### src/rtl/sd_pkg.sv
// Shared SD SPI-mode definitions: arbiter states, bus owner
// and command indices used by the block engines.
package sd_pkg;

    localparam logic [2:0] ST_INIT  = 3'd0;
    localparam logic [2:0] ST_ARB   = 3'd1;
    localparam logic [2:0] ST_START = 3'd2;
    localparam logic [2:0] ST_BUSY  = 3'd3;
    localparam logic [2:0] ST_GAP   = 3'd4;

    typedef enum logic {
        OWN_RD = 1'b0,
        OWN_WR = 1'b1
    } owner_t;

    localparam int DEF_TIMEOUT    = 4096;
    localparam int DEF_GAP_CYCLES = 8;

    localparam logic [5:0] CMD17 = 6'd17;
    localparam logic [5:0] CMD24 = 6'd24;

endpackage

### src/rtl/sd_watchdog.sv
// Loadable down-counter; expired is high whenever the count sits at zero.
// Shared by the arbiter and the engines' response timeouts.
module sd_watchdog #(
    parameter int W = 12
) (
    input  logic         clk,
    input  logic         rst_n,
    input  logic         load,
    input  logic         en,
    input  logic [W-1:0] load_val,
    output logic         expired
);

    logic [W-1:0] count;

    always_ff @(posedge clk or negedge rst_n) begin
        if (!rst_n) begin
            count <= '0;
        end else if (load) begin
            count <= load_val;
        end else if (en && (count != '0)) begin
            count <= count - 1'b1;
        end
    end

    assign expired = (count == '0);

endmodule

### src/rtl/sd_access_arbiter.sv
// Round-robin owner of the SD SPI bus: init engine until the card is
// ready, then one read or write engine per transaction with idle gaps.
module sd_access_arbiter
    import sd_pkg::*;
#(
    parameter int ADDR_W     = 32,
    parameter int TIMEOUT    = DEF_TIMEOUT,
    parameter int GAP_CYCLES = DEF_GAP_CYCLES
) (
    input  logic              clk,
    input  logic              rst_n,
    input  logic              init_done,
    input  logic              init_csn,
    input  logic              init_mosi,
    input  logic              rd_req,
    input  logic [ADDR_W-1:0] rd_addr,
    output logic              rd_gnt,
    output logic              rd_done,
    output logic              rd_err,
    input  logic              wr_req,
    input  logic [ADDR_W-1:0] wr_addr,
    output logic              wr_gnt,
    output logic              wr_done,
    output logic              wr_err,
    output logic [ADDR_W-1:0] blk_addr,
    output logic              rd_start,
    output logic              wr_start,
    output logic              eng_abort,
    input  logic              rd_eng_done,
    input  logic              rd_eng_err,
    input  logic              wr_eng_done,
    input  logic              wr_eng_err,
    input  logic              rd_eng_csn,
    input  logic              rd_eng_mosi,
    input  logic              wr_eng_csn,
    input  logic              wr_eng_mosi,
    output logic              SD_CSn,
    output logic              SD_MOSI
);

    localparam int WD_W  = $clog2(TIMEOUT);
    localparam int GAP_W = $clog2(GAP_CYCLES + 1);

    logic [2:0]       state;
    owner_t           owner;
    owner_t           last_grant;
    logic [GAP_W-1:0] gap_cnt;

    logic own_done;
    logic own_err;
    logic wd_expired;
    logic fin;
    logic fin_err;
    logic abort_c;
    logic pick_rd;
    logic pick_wr;

    sd_watchdog #(.W(WD_W)) u_wd (
        .clk      (clk),
        .rst_n    (rst_n),
        .load     (state == ST_START),
        .en       (state == ST_BUSY),
        .load_val (WD_W'(TIMEOUT - 1)),
        .expired  (wd_expired)
    );

    assign own_done = (owner == OWN_WR) ? wr_eng_done : rd_eng_done;
    assign own_err  = (owner == OWN_WR) ? wr_eng_err  : rd_eng_err;

    // Read wins a tie unless it was the last side served.
    assign pick_rd = rd_req && (!wr_req || (last_grant == OWN_WR));
    assign pick_wr = wr_req && !pick_rd;

    // Card re-init beats everything; engine done beats watchdog expiry.
    always_comb begin
        fin     = 1'b0;
        fin_err = 1'b0;
        abort_c = 1'b0;
        if ((state == ST_START) || (state == ST_BUSY)) begin
            if (!init_done) begin
                fin     = 1'b1;
                fin_err = 1'b1;
                abort_c = 1'b1;
            end else if (state == ST_BUSY) begin
                if (own_done) begin
                    fin     = 1'b1;
                    fin_err = own_err;
                end else if (wd_expired) begin
                    fin     = 1'b1;
                    fin_err = 1'b1;
                    abort_c = 1'b1;
                end
            end
        end
    end

    always_ff @(posedge clk or negedge rst_n) begin
        if (!rst_n) begin
            state      <= ST_INIT;
            owner      <= OWN_RD;
            last_grant <= OWN_WR;
            gap_cnt    <= '0;
            blk_addr   <= '0;
            rd_gnt     <= 1'b0;
            wr_gnt     <= 1'b0;
            rd_start   <= 1'b0;
            wr_start   <= 1'b0;
            rd_done    <= 1'b0;
            wr_done    <= 1'b0;
            rd_err     <= 1'b0;
            wr_err     <= 1'b0;
            eng_abort  <= 1'b0;
        end else begin
            rd_gnt    <= 1'b0;
            wr_gnt    <= 1'b0;
            rd_start  <= 1'b0;
            wr_start  <= 1'b0;
            rd_done   <= fin && (owner == OWN_RD);
            wr_done   <= fin && (owner == OWN_WR);
            rd_err    <= fin && fin_err && (owner == OWN_RD);
            wr_err    <= fin && fin_err && (owner == OWN_WR);
            eng_abort <= abort_c;
            case (state)
                ST_INIT: begin
                    if (init_done) state <= ST_ARB;
                end
                ST_ARB: begin
                    if (!init_done) begin
                        state <= ST_INIT;
                    end else if (pick_rd) begin
                        rd_gnt     <= 1'b1;
                        blk_addr   <= rd_addr;
                        owner      <= OWN_RD;
                        last_grant <= OWN_RD;
                        state      <= ST_START;
                    end else if (pick_wr) begin
                        wr_gnt     <= 1'b1;
                        blk_addr   <= wr_addr;
                        owner      <= OWN_WR;
                        last_grant <= OWN_WR;
                        state      <= ST_START;
                    end
                end
                ST_START: begin
                    if (!init_done) begin
                        state <= ST_INIT;
                    end else begin
                        rd_start <= (owner == OWN_RD);
                        wr_start <= (owner == OWN_WR);
                        state    <= ST_BUSY;
                    end
                end
                ST_BUSY: begin
                    if (!init_done) begin
                        state <= ST_INIT;
                    end else if (fin) begin
                        gap_cnt <= GAP_W'(GAP_CYCLES);
                        state   <= ST_GAP;
                    end
                end
                ST_GAP: begin
                    if (!init_done) begin
                        state <= ST_INIT;
                    end else if (gap_cnt == '0) begin
                        state <= ST_ARB;
                    end else begin
                        gap_cnt <= gap_cnt - 1'b1;
                    end
                end
                default: state <= ST_INIT;
            endcase
        end
    end

    always_comb begin
        SD_CSn  = 1'b1;
        SD_MOSI = 1'b1;
        if (state == ST_INIT) begin
            SD_CSn  = init_csn;
            SD_MOSI = init_mosi;
        end else if (state == ST_BUSY) begin
            SD_CSn  = (owner == OWN_WR) ? wr_eng_csn  : rd_eng_csn;
            SD_MOSI = (owner == OWN_WR) ? wr_eng_mosi : rd_eng_mosi;
        end
    end

endmodule

### config.mk
export PLATFORM = asap7
export DESIGN_NAME = sd_access_arbiter
export DESIGN_NICKNAME = d
export VERILOG_FILES = /design/src/rtl/sd_pkg.sv /design/src/rtl/sd_watchdog.sv /design/src/rtl/sd_access_arbiter.sv
export SDC_FILE = /design/constraint.sdc
export NUM_CORES = 1
export LEC_CHECK = 0
export BUFFER_PORTS_ARGS = -buffer_cell BUFx2_ASAP7_75t_R
export CORE_MARGIN = 2.5
export CORE_UTILIZATION = 35
export CORNER = TC
export CTS_CLUSTER_DIAMETER = 8
export CTS_CLUSTER_SIZE = 25
export DETAILED_ROUTE_END_ITERATION = 8
export SLEW_MARGIN = 20
export SYNTH_ARGS = -nofsm -noshare
export SYNTH_HDL_FRONTEND = slang
export SYNTH_HIERARCHICAL = 1
export SYNTH_MINIMUM_KEEP_SIZE = 0
export SYNTH_SLANG_ARGS = --single-unit
### constraint.sdc
# times in ps, capacitances in fF
create_clock -name clk -period 650 [get_ports clk]
set_input_delay 0 -clock clk [delete_from_list [all_inputs] [get_ports clk]]
set_output_delay 0 -clock clk [all_outputs]
set_load 2 [all_outputs]
# Yosys cells after proc, flatten, opt, wreduce, memory -nomap -nowiden
# Index checks and enable logic that the tools add are counted.
[op_classes]
n_eq_ne = 12
n_bitwise = 1
n_addsub = 2
n_mux = 53
n_reduce_logical = 22
[op_table]
columns = ["operator", "count"]
rows = [
  ["32-bit 2-to-1 mux", 2],
  ["1-bit 2-to-1 mux", 34],
  ["12-bit 2-to-1 mux", 2],
  ["3-bit 2-to-1 mux", 8],
  ["4-bit 2-to-1 mux", 4],
  ["3-bit case mux with 5 select lines", 1],
  ["12-bit zero test", 1],
  ["12-bit nonzero test", 1],
  ["12-bit by 1-bit subtractor with 12-bit output, second input constant", 1],
  ["2-bit inequality test, second input constant", 5],
  ["1-bit logical AND", 8],
  ["4-bit case mux with 2 select lines", 1],
  ["3-bit by 2-bit == test with 1-bit output, second input constant", 2],
  ["3-bit inequality test, second input constant", 2],
  ["2-bit nonzero test", 3],
  ["5-bit AND reduction", 1],
  ["4-bit zero test", 1],
  ["4-bit inequality test, second input constant", 1],
  ["4-bit AND reduction", 1],
  ["4-bit by 1-bit subtractor with 4-bit output, second input constant", 1],
  ["3-bit by 1-bit == test with 1-bit output, second input constant", 1],
  ["3-bit == test, second input constant", 1],
  ["3-bit zero test", 1],
  ["3-bit AND reduction", 1],
  ["4 further kinds", 6],
]
[totals]
register_bits = 62
inputBits = 79
output_inout_bits = 43
wordCells = 105

# Depth between registers and ports, before layout
# Gate-level depths: netlist of run 1.
[depth]
depth_word = 9
depth_mapped = 7
depth_no_buf = 7

# By module
# Netlist of run 1, hierarchy kept.
[by_module_without_submodules]
columns = ["mod", "cells_per_inst", "area_per_inst_um2", "instances", "seq_area_each_um2"]
rows = [
  ["sd_access_arbiter", 319, 45.067, 1, 18.954],
  ["sd_watchdog", 95, 12.874, 1, 4.549],
]

# Least setup slack after synthesis of run 1
# Ideal clock, no wire load.
[synth_timing]
path_type = "register to register"
from = "register u_wd.count[0]"
to = "register wr_err"
setup_slack_ps = 350.9
path_buffers = 1
setup_ps = 19.7
arrival_time_ps = 279.4
t_required_ps = 630.3
period_less_slack_ps = 299.1
stages_incl_launch_ff = 8
path_cell_list = "DFFASRHQNx1 > AND4x2 > AND3x1 > BUFx6f > INVx1 > OA211x2 > OAI21x1 > OA211x2"
[synth_between]
elab_chain_len = 8
elab_cells_between_ends = 12
cone_classes = "mux (9); reduce/logical (3)"
[synth_lines]
columns = ["element", "line_no", "text"]
rows = [
  ["start: declaration", "sd_watchdog.sv:14", "logic [W-1:0] count;"],
  ["start signal: assignment", "sd_watchdog.sv:20", "count <= load_val;"],
  ["start signal: assignment", "sd_watchdog.sv:22", "count <= count - 1'b1;"],
  ["12-bit zero test (*)", "sd_watchdog.sv:26", "assign expired = (count == '0);"],
  ["via wd_expired", "sd_access_arbiter.sv:51", "logic wd_expired;"],
  ["1-bit 2-to-1 mux (*)", "sd_access_arbiter.sv:88", "end else if (wd_expired) begin"],
  ["1-bit 2-to-1 mux", "sd_access_arbiter.sv:85", "if (own_done) begin"],
  ["1-bit 2-to-1 mux", "sd_access_arbiter.sv:84", "end else if (state == ST_BUSY) begin"],
  ["1-bit 2-to-1 mux", "sd_access_arbiter.sv:80", "if (!init_done) begin"],
  ["1-bit 2-to-1 mux", "sd_access_arbiter.sv:79", "if ((state == ST_START) || (state == ST_BUSY)) begin"],
  ["1-bit logical AND (*) (2 in series)", "sd_access_arbiter.sv:121", "wr_err <= fin && fin_err && (owner == OWN_WR);"],
  ["end signal: assignment", "sd_access_arbiter.sv:121", ""],
  ["end: declaration", "sd_access_arbiter.sv:24", "output logic wr_err,"],
]
# Mark *: on every way through the listed nets, which the timed path passes. The rest lies on a longest branch.
# A chain may end at the register's enable or synchronous reset.

# Worst setup path in the final report of run 1
[layout_timing]
from = "register state[2]"
to = "register u_wd.count[2]"
[layout_between]
elab_chain_len = 3
elab_cells_between_ends = 5
cone_classes = "eq/ne (2); mux (1); reduce/logical (2)"
[layout_lines]
columns = ["element", "line_no", "text"]
rows = [
  ["start: declaration", "sd_access_arbiter.sv:44", "logic [2:0] state;"],
  ["start signal: assignment", "sd_access_arbiter.sv:99", "state <= ST_INIT;"],
  ["start signal: assignment", "sd_access_arbiter.sv:125", "if (init_done) state <= ST_ARB;"],
  ["start signal: assignment", "sd_access_arbiter.sv:129", "state <= ST_INIT;"],
  ["3-bit by 2-bit == test with 1-bit output", "sd_access_arbiter.sv:62", ".en (state == ST_BUSY),"],
  ["1-bit logical AND", "sd_watchdog.sv:21", "end else if (en && (count != '0)) begin"],
  ["2-bit nonzero test (no line)", "n/a", ""],
]
# Several ways; a longest one is shown, not always the timed one.

==> out/results.ini, run 1 <==
[status]
status = completed

[clock_tree]
clk_pin_slew_ps = 19
cts_tree = done
clock-sinks = 62
cts_setup_buffers = 0
cts.repair.resized = 0
h-tree-depth = 3
cts_buffer_depth = 2
cts_buffers = 9
holdBufCountCts = 140
cts-root-buf = BUFx4
clock_latency_ps = 62

[global_route]
grt_pass1_vias = 4873
grt_max_degree = 67
grtUsageTotal_pct = 5.96
grt_first_pass_wirelength_mm = 2.44
grt_overflow = 0

[yosys]
synth_compound_area_share_pct = 22.0
synth_comb_area_leader = simple AND/OR/NAND/NOR gates
ys_ff_latch = 62
synth_top_area_share_pct = 40.6
async_flop_share_pct = 100
yosys.area.top_type = DFFASRHQNx1
synth-xor-area-share_pct = 0.830
synth_area_um2 = 57.9
synthAdderAreaFrac_pct = 0
synth-simple-area-share_pct = 27.9
ys_dominant_reg_cell = DFFASRHQNx1
synth_common_cells = AND2x2 (84), INVx1 (69), DFFASRHQNx1 (62), NAND2x1 (42), OA31x2 (32)
syn_area_per_cell_um2 = 0.140
yosysUniqueCellTypes = 36
seq_area_frac_synth_pct = 40.6
synth_area_leaders = DFFASRHQNx1 (41%), AND2x2 (13%), OA31x2 (12%)
synth_most_common_cell = AND2x2
synthesis.instances = 414
yosysWarnings = 33

[critical_path]
endpoint_kind = register
path_class = register to register
path_max_fanout = 18
r2r_slack_ps = 263
cpMaxStageDelayCell = DFFASRHQNx1
startpoint_type = register
required_ps = 706
rr_endpoint = u_wd/count[2]
crit_chain = NAND2x1, NOR2x1, INVx1, AND4x2, AOI22x1, OA211x2
r2r-start = state[2]
crit_path_start = state[2]
cp.arrival_ps = 443
max_stage_delay_ps = 97
r2r_cells = 6

[sta]
finalSetupViolCount = 0
slew_headroom_pct = 25.4
finalCriticalPeriod_ps = 387
finalClockSkew_ps = 3.75
fmax_mhz = 2580
slew_viol_final = 0
setup_tns_ps = 0
grt_setup_unrepaired = no
worstMarginPinSlew_ps = 239
hold_viol = 0
fin_crit_sh_pct = 59.5
holdWs_ps = 4.73

[pwr]
ir_worst_vdd_uv = 1680
p_leak_nw = 59.0
power.density_mw_per_mm2 = 7600

[route]
postRouteAntennaNets = 0
detail_route.first_pass.iterations = 4
maxUsedRoutingLayer = M5
drt_iter0_drc = 76
viasPerCell = 5.86
wl_per_cell_um = 1.85
dr_total_vias = 4936
route.final.wire_length_mm = 1.55
wl_m3_um = 749
wl_m2_um = 544
m4_length_um = 119
drc = 0

[hold_path]
min_path_cells = 4
hold_class = primary input to register
hold_end = eng_abort
hold_start = wr_eng_done

[floorplan]
fp.dieH_um = 17.9
initial_core_util_pct = 36.5
num_rows = 46
core_um2 = 159
ioPinCount = 122
die_area_um2 = 319
chipWidth_um = 17.9

[run]
max_cap_violations = 0

[place]
gp_congestion = 0.542
hpwl_mm = 1.13
io_buffers = 121

[layout]
area_growth_pct = 43.9
insertedDiodeCount = 0
nets = 825
drive_gt1_share_pct = 57.3

## routing by layer
metal | vias to the layer above | track usage (%)
M1 | 1960 | -
M2 | 2642 | 11.2
M3 | 237 | 11.8
M4 | 97 | 2.30
M5 | 0 | 3.98
M6 | 0 | 0
M7 | - | 0
## placed cells by master, fill, tap and decap left out, types with 3 or more instances in the layout
master / netlist / routed
OR4x1: 4 / 4
BUFx2: 12 / 269
AND5x1: 3 / 3
AND4x1: 5 / 5
BUFx6f: 5 / 3
OA211x2: 8 / 8
INVx1: 69 / 69
NAND2x1: 42 / 42
AO221x1: 4 / 4
NOR2x1: 8 / 8
AND2x2: 84 / 84
OR3x1: 7 / 7
TIEHIx1: 2 / 74
BUFx4: 0 / 9
AO21x1: 15 / 15
OA31x2: 32 / 32
AND3x1: 13 / 13
XNOR2x2: 3 / 3
DFFASRHQNx1: 62 / 62
AND4x2: 6 / 6
## power breakdown
| part | internal [W] | switching, W |
|---|---|---|
| logic | 0.000185 | 0.000144 |
| clock network | 0.0000436 | 0.0000391 |
| registers | 0.000175 | 0.0000466 |
## how the worst max path moves through the flow
stage	end	slack, ps	depth (start not counted)
5_1_grt	u_wd/count[2]	246	6
4_1_cts	u_wd/count[2]	265	6
3_5_place_dp	u_wd/count[2]	268	6
3_3_place_gp	u_wd/count[2]	275	6
2_1_floorplan	wr_err	351	7
6_report	u_wd/count[2]	263	6
## stage by stage
step	cell area [µm²]	utilization [%]	instances	worst slack (ps)	total power [W]
final	83.4	52.4	842	263	0.000633
after global routing	83.4	52.4	842	246	0.000660
after CTS	83.1	52.3	838	265	0.000636
after detailed placement	71.3	44.8	683	268	0.000511
after global placement	71.0	44.6	681	275	0.000507
after floorplan	61.1	-	486	351	0.000444
## registers in the layout (all words and copies together) (netlist names), 3 cells and up
signal and cells:
u_wd/count 12, blk_addr 32, gap_cnt 4, state 3
## final cells by class
class / count / area (µm²)
timing repair buffer: 269 / 19.8
fill: 816 / 75.6
tie: 74 / 3.24
multi-input combinational: 260 / 29.4
tap: 92 / 2.68
inverter: 70 / 3.08
sequential: 62 / 23.5
clock buffer: 15 / 1.62
## logic make-up (layout without fill, tap and decap cells)
kind of cell    count (synthesis)  in the layout
simple gates                  178            178
buf+inv                        90            354
other cells                     2             74
xor+xnor                        3              3
flops                          62             62
compound gates                 79             79
## critical path: cells and delay by family (launching register included)
family	cells	cell delay (ps)
DFF	1	97
buffers and inverters	1	89
and+or+nand+nor	3	138
AOI/OAI and AO/OA	2	52
Power figures use the tool's default switching activity.
==> inputs of run 2 (changes only) <==
==> constraint.sdc (replaced) <==
# times in ps, capacitances in fF
create_clock -name clk -period 349 [get_ports clk]
set_input_delay 0 -clock clk [delete_from_list [all_inputs] [get_ports clk]]
set_output_delay 0 -clock clk [all_outputs]
set_load 2 [all_outputs]
==> run 2 against run 1 <==
Effect of this change: first-iteration DRC count increased by 39%; total power grew 93%; die area is the same; critical path depth unchanged; clock skew up 0.27 ps; design area is 1.6% higher; hold slack improved by 1.3 ps; via count grew 2.5%; clock power grew 120%; count of clock-buffer cells in the layout is 1 lower; cell count grew 1.4%; fmax rose by 22%; largest cell class unchanged; highest routed layer unchanged.
==> out/results.ini, run 2 (synthesis results as in run 1) <==
[global_route]
grtUsageTotal_pct = 6.08
grt_max_degree = 37
grt_overflow = 0
grt_pass1_vias = 4981
grt_first_pass_wirelength_mm = 2.48

[floorplan]
die_area_um2 = 319
chipWidth_um = 17.9
core_um2 = 159
initial_core_util_pct = 36.5
fp.dieH_um = 17.9
ioPinCount = 122
num_rows = 46

[sta]
worstMarginPinSlew_ps = 159
hold_viol = 0
fmax_mhz = 3170
slew_viol_final = 0
finalClockSkew_ps = 4.03
fin_crit_sh_pct = 90.5
finalCriticalPeriod_ps = 316
setup_tns_ps = 0
slew_headroom_pct = 50.2
grt_setup_unrepaired = no
finalSetupViolCount = 0

[route]
dr_total_vias = 5057
route.final.wire_length_mm = 1.62
drt_iter0_drc = 106
postRouteAntennaNets = 0
detail_route.first_pass.iterations = 4
drc = 0
wl_per_cell_um = 1.90
viasPerCell = 5.92

[critical_path]
r2r-start = state[1]
crit_chain = INVx2, OR5x1, BUFx6f, NAND2x1, OA31x2, BUFx2
r2r_cells = 6
r2r_slack_ps = 33
required_ps = 395
rr_endpoint = blk_addr[27]
cp.arrival_ps = 362
max_stage_delay_ps = 87
path_class = register to register
endpoint_kind = register
cpMaxStageDelayCell = DFFASRHQNx1
path_max_fanout = 36
startpoint_type = register

[clock_tree]
h-tree-depth = 3
clock_latency_ps = 62
clk_pin_slew_ps = 20
cts_buffers = 9
clock-sinks = 62
cts_buffer_depth = 2
cts-root-buf = BUFx4
cts_setup_buffers = 0
cts_tree = done

[layout]
area_growth_pct = 46.2
drive_gt1_share_pct = 58.0
regArea_um2 = 23.5
nFillCells = 861
multi_input_area_um2 = 29.4
design_area_um2 = 84.7
final_cell_mix = BUFx2 (269), AND2x2 (84), TIEHIx1 (74)
largest_reg_flops = 32
final_cell_count_no_fill = 854
reg_top3 = blk_addr x32, u_wd/count x12, gap_cnt x4
mostFrequentLayoutCell = BUFx2
insertedDiodeCount = 0
nets = 837
regMostFlops = blk_addr

[place]
dp_cells = 691
placed_area_um2 = 72.0
hpwl_mm = 1.17
io_buffers = 121
gp_congestion = 0.565

[pwr]
power.density_mw_per_mm2 = 14400
power.internal_w = 0.000782
p_sw_share_pct = 35.9
switchingPower_w = 0.000438
p_clk_share_pct = 14.8
p_comb_share_pct = 51.7
p_leak_nw = 61.2
p_seq_share_pct = 33.4
ir_worst_vdd_uv = 3080

[hold_path]
hold_class = primary input to asynchronous set/reset pin

[status]
status = completed

[run]
max_cap_violations = 0

run 2: cell count changes in the layout (fill, tap and decap cells not counted), sizes merged:
cell and change:
BUF +11, INV +1
run 2: metrics by stage:
stage	hold WS [ps]	setup WS [ps]	utilization, %	power [W]
global placement	31.0	47.7	45.3	0.000956
global route	3.14	21.8	53.3	0.00127
floorplan	-26.7	49.9	-	0.000826
CTS	-6.54	37.1	53.0	0.00122
detailed placement	31.5	46.2	45.3	0.000962
finish	6.06	33.1	53.3	0.00122
run 2: what timing repair did:
item | CTS | global route
setup endpoints to repair | 0 | 0
hold buffers | 142 | 6
hold endpoints to repair | 80 | 6
resized for setup | 0 | 0
run 2: power groups by stage:
| stage | clock network (W) | logic, W | registers [W] |
|---|---|---|---|
| 2_1_floorplan | 0 | 0.000425 | 0.000401 |
| 3_3_place_gp | 0 | 0.000545 | 0.000411 |
| 3_5_place_dp | 0 | 0.000549 | 0.000413 |
| 4_1_cts | 0.000183 | 0.000631 | 0.000408 |
| 5_1_grt | 0.000191 | 0.000664 | 0.000415 |
| 6_report | 0.000181 | 0.000632 | 0.000408 |
run 2: metal layers:
layer,wire (µm),track usage [%]
M2,568,11.4
M3,788,12.4
M4,119,1.98
M5,143,4.05
M6,0,0
M7,0,0
run 2: worst max path at each step:
stage	from	endpoint	slack [ps]	cells past startpoint
floorplan	u_wd/count[0]	wr_err	50	7
global placement	state[1]	u_wd/count[8]	48	6
detailed placement	state[1]	u_wd/count[8]	46	6
CTS	state[1]	blk_addr[27]	37	6
global route	state[1]	blk_addr[27]	22	6
finish	state[1]	blk_addr[27]	33	6
run 2: layout make-up:
cell class	count	share of cell area, %
multi-input combinational	260	34.7
sequential	62	27.7
timing repair buffer	281	24.6
tie	74	3.82
inverter	70	3.63
tap	92	3.17
clock buffer	14	2.25
clock inverter	1	0.0860
run 2: critical path, delay by kind of cell (launching register included):
kind | cells | cell delay, ps
flops | 1 | 87
buf+inv | 3 | 84
simple gates | 2 | 83
compound gates | 1 | 30
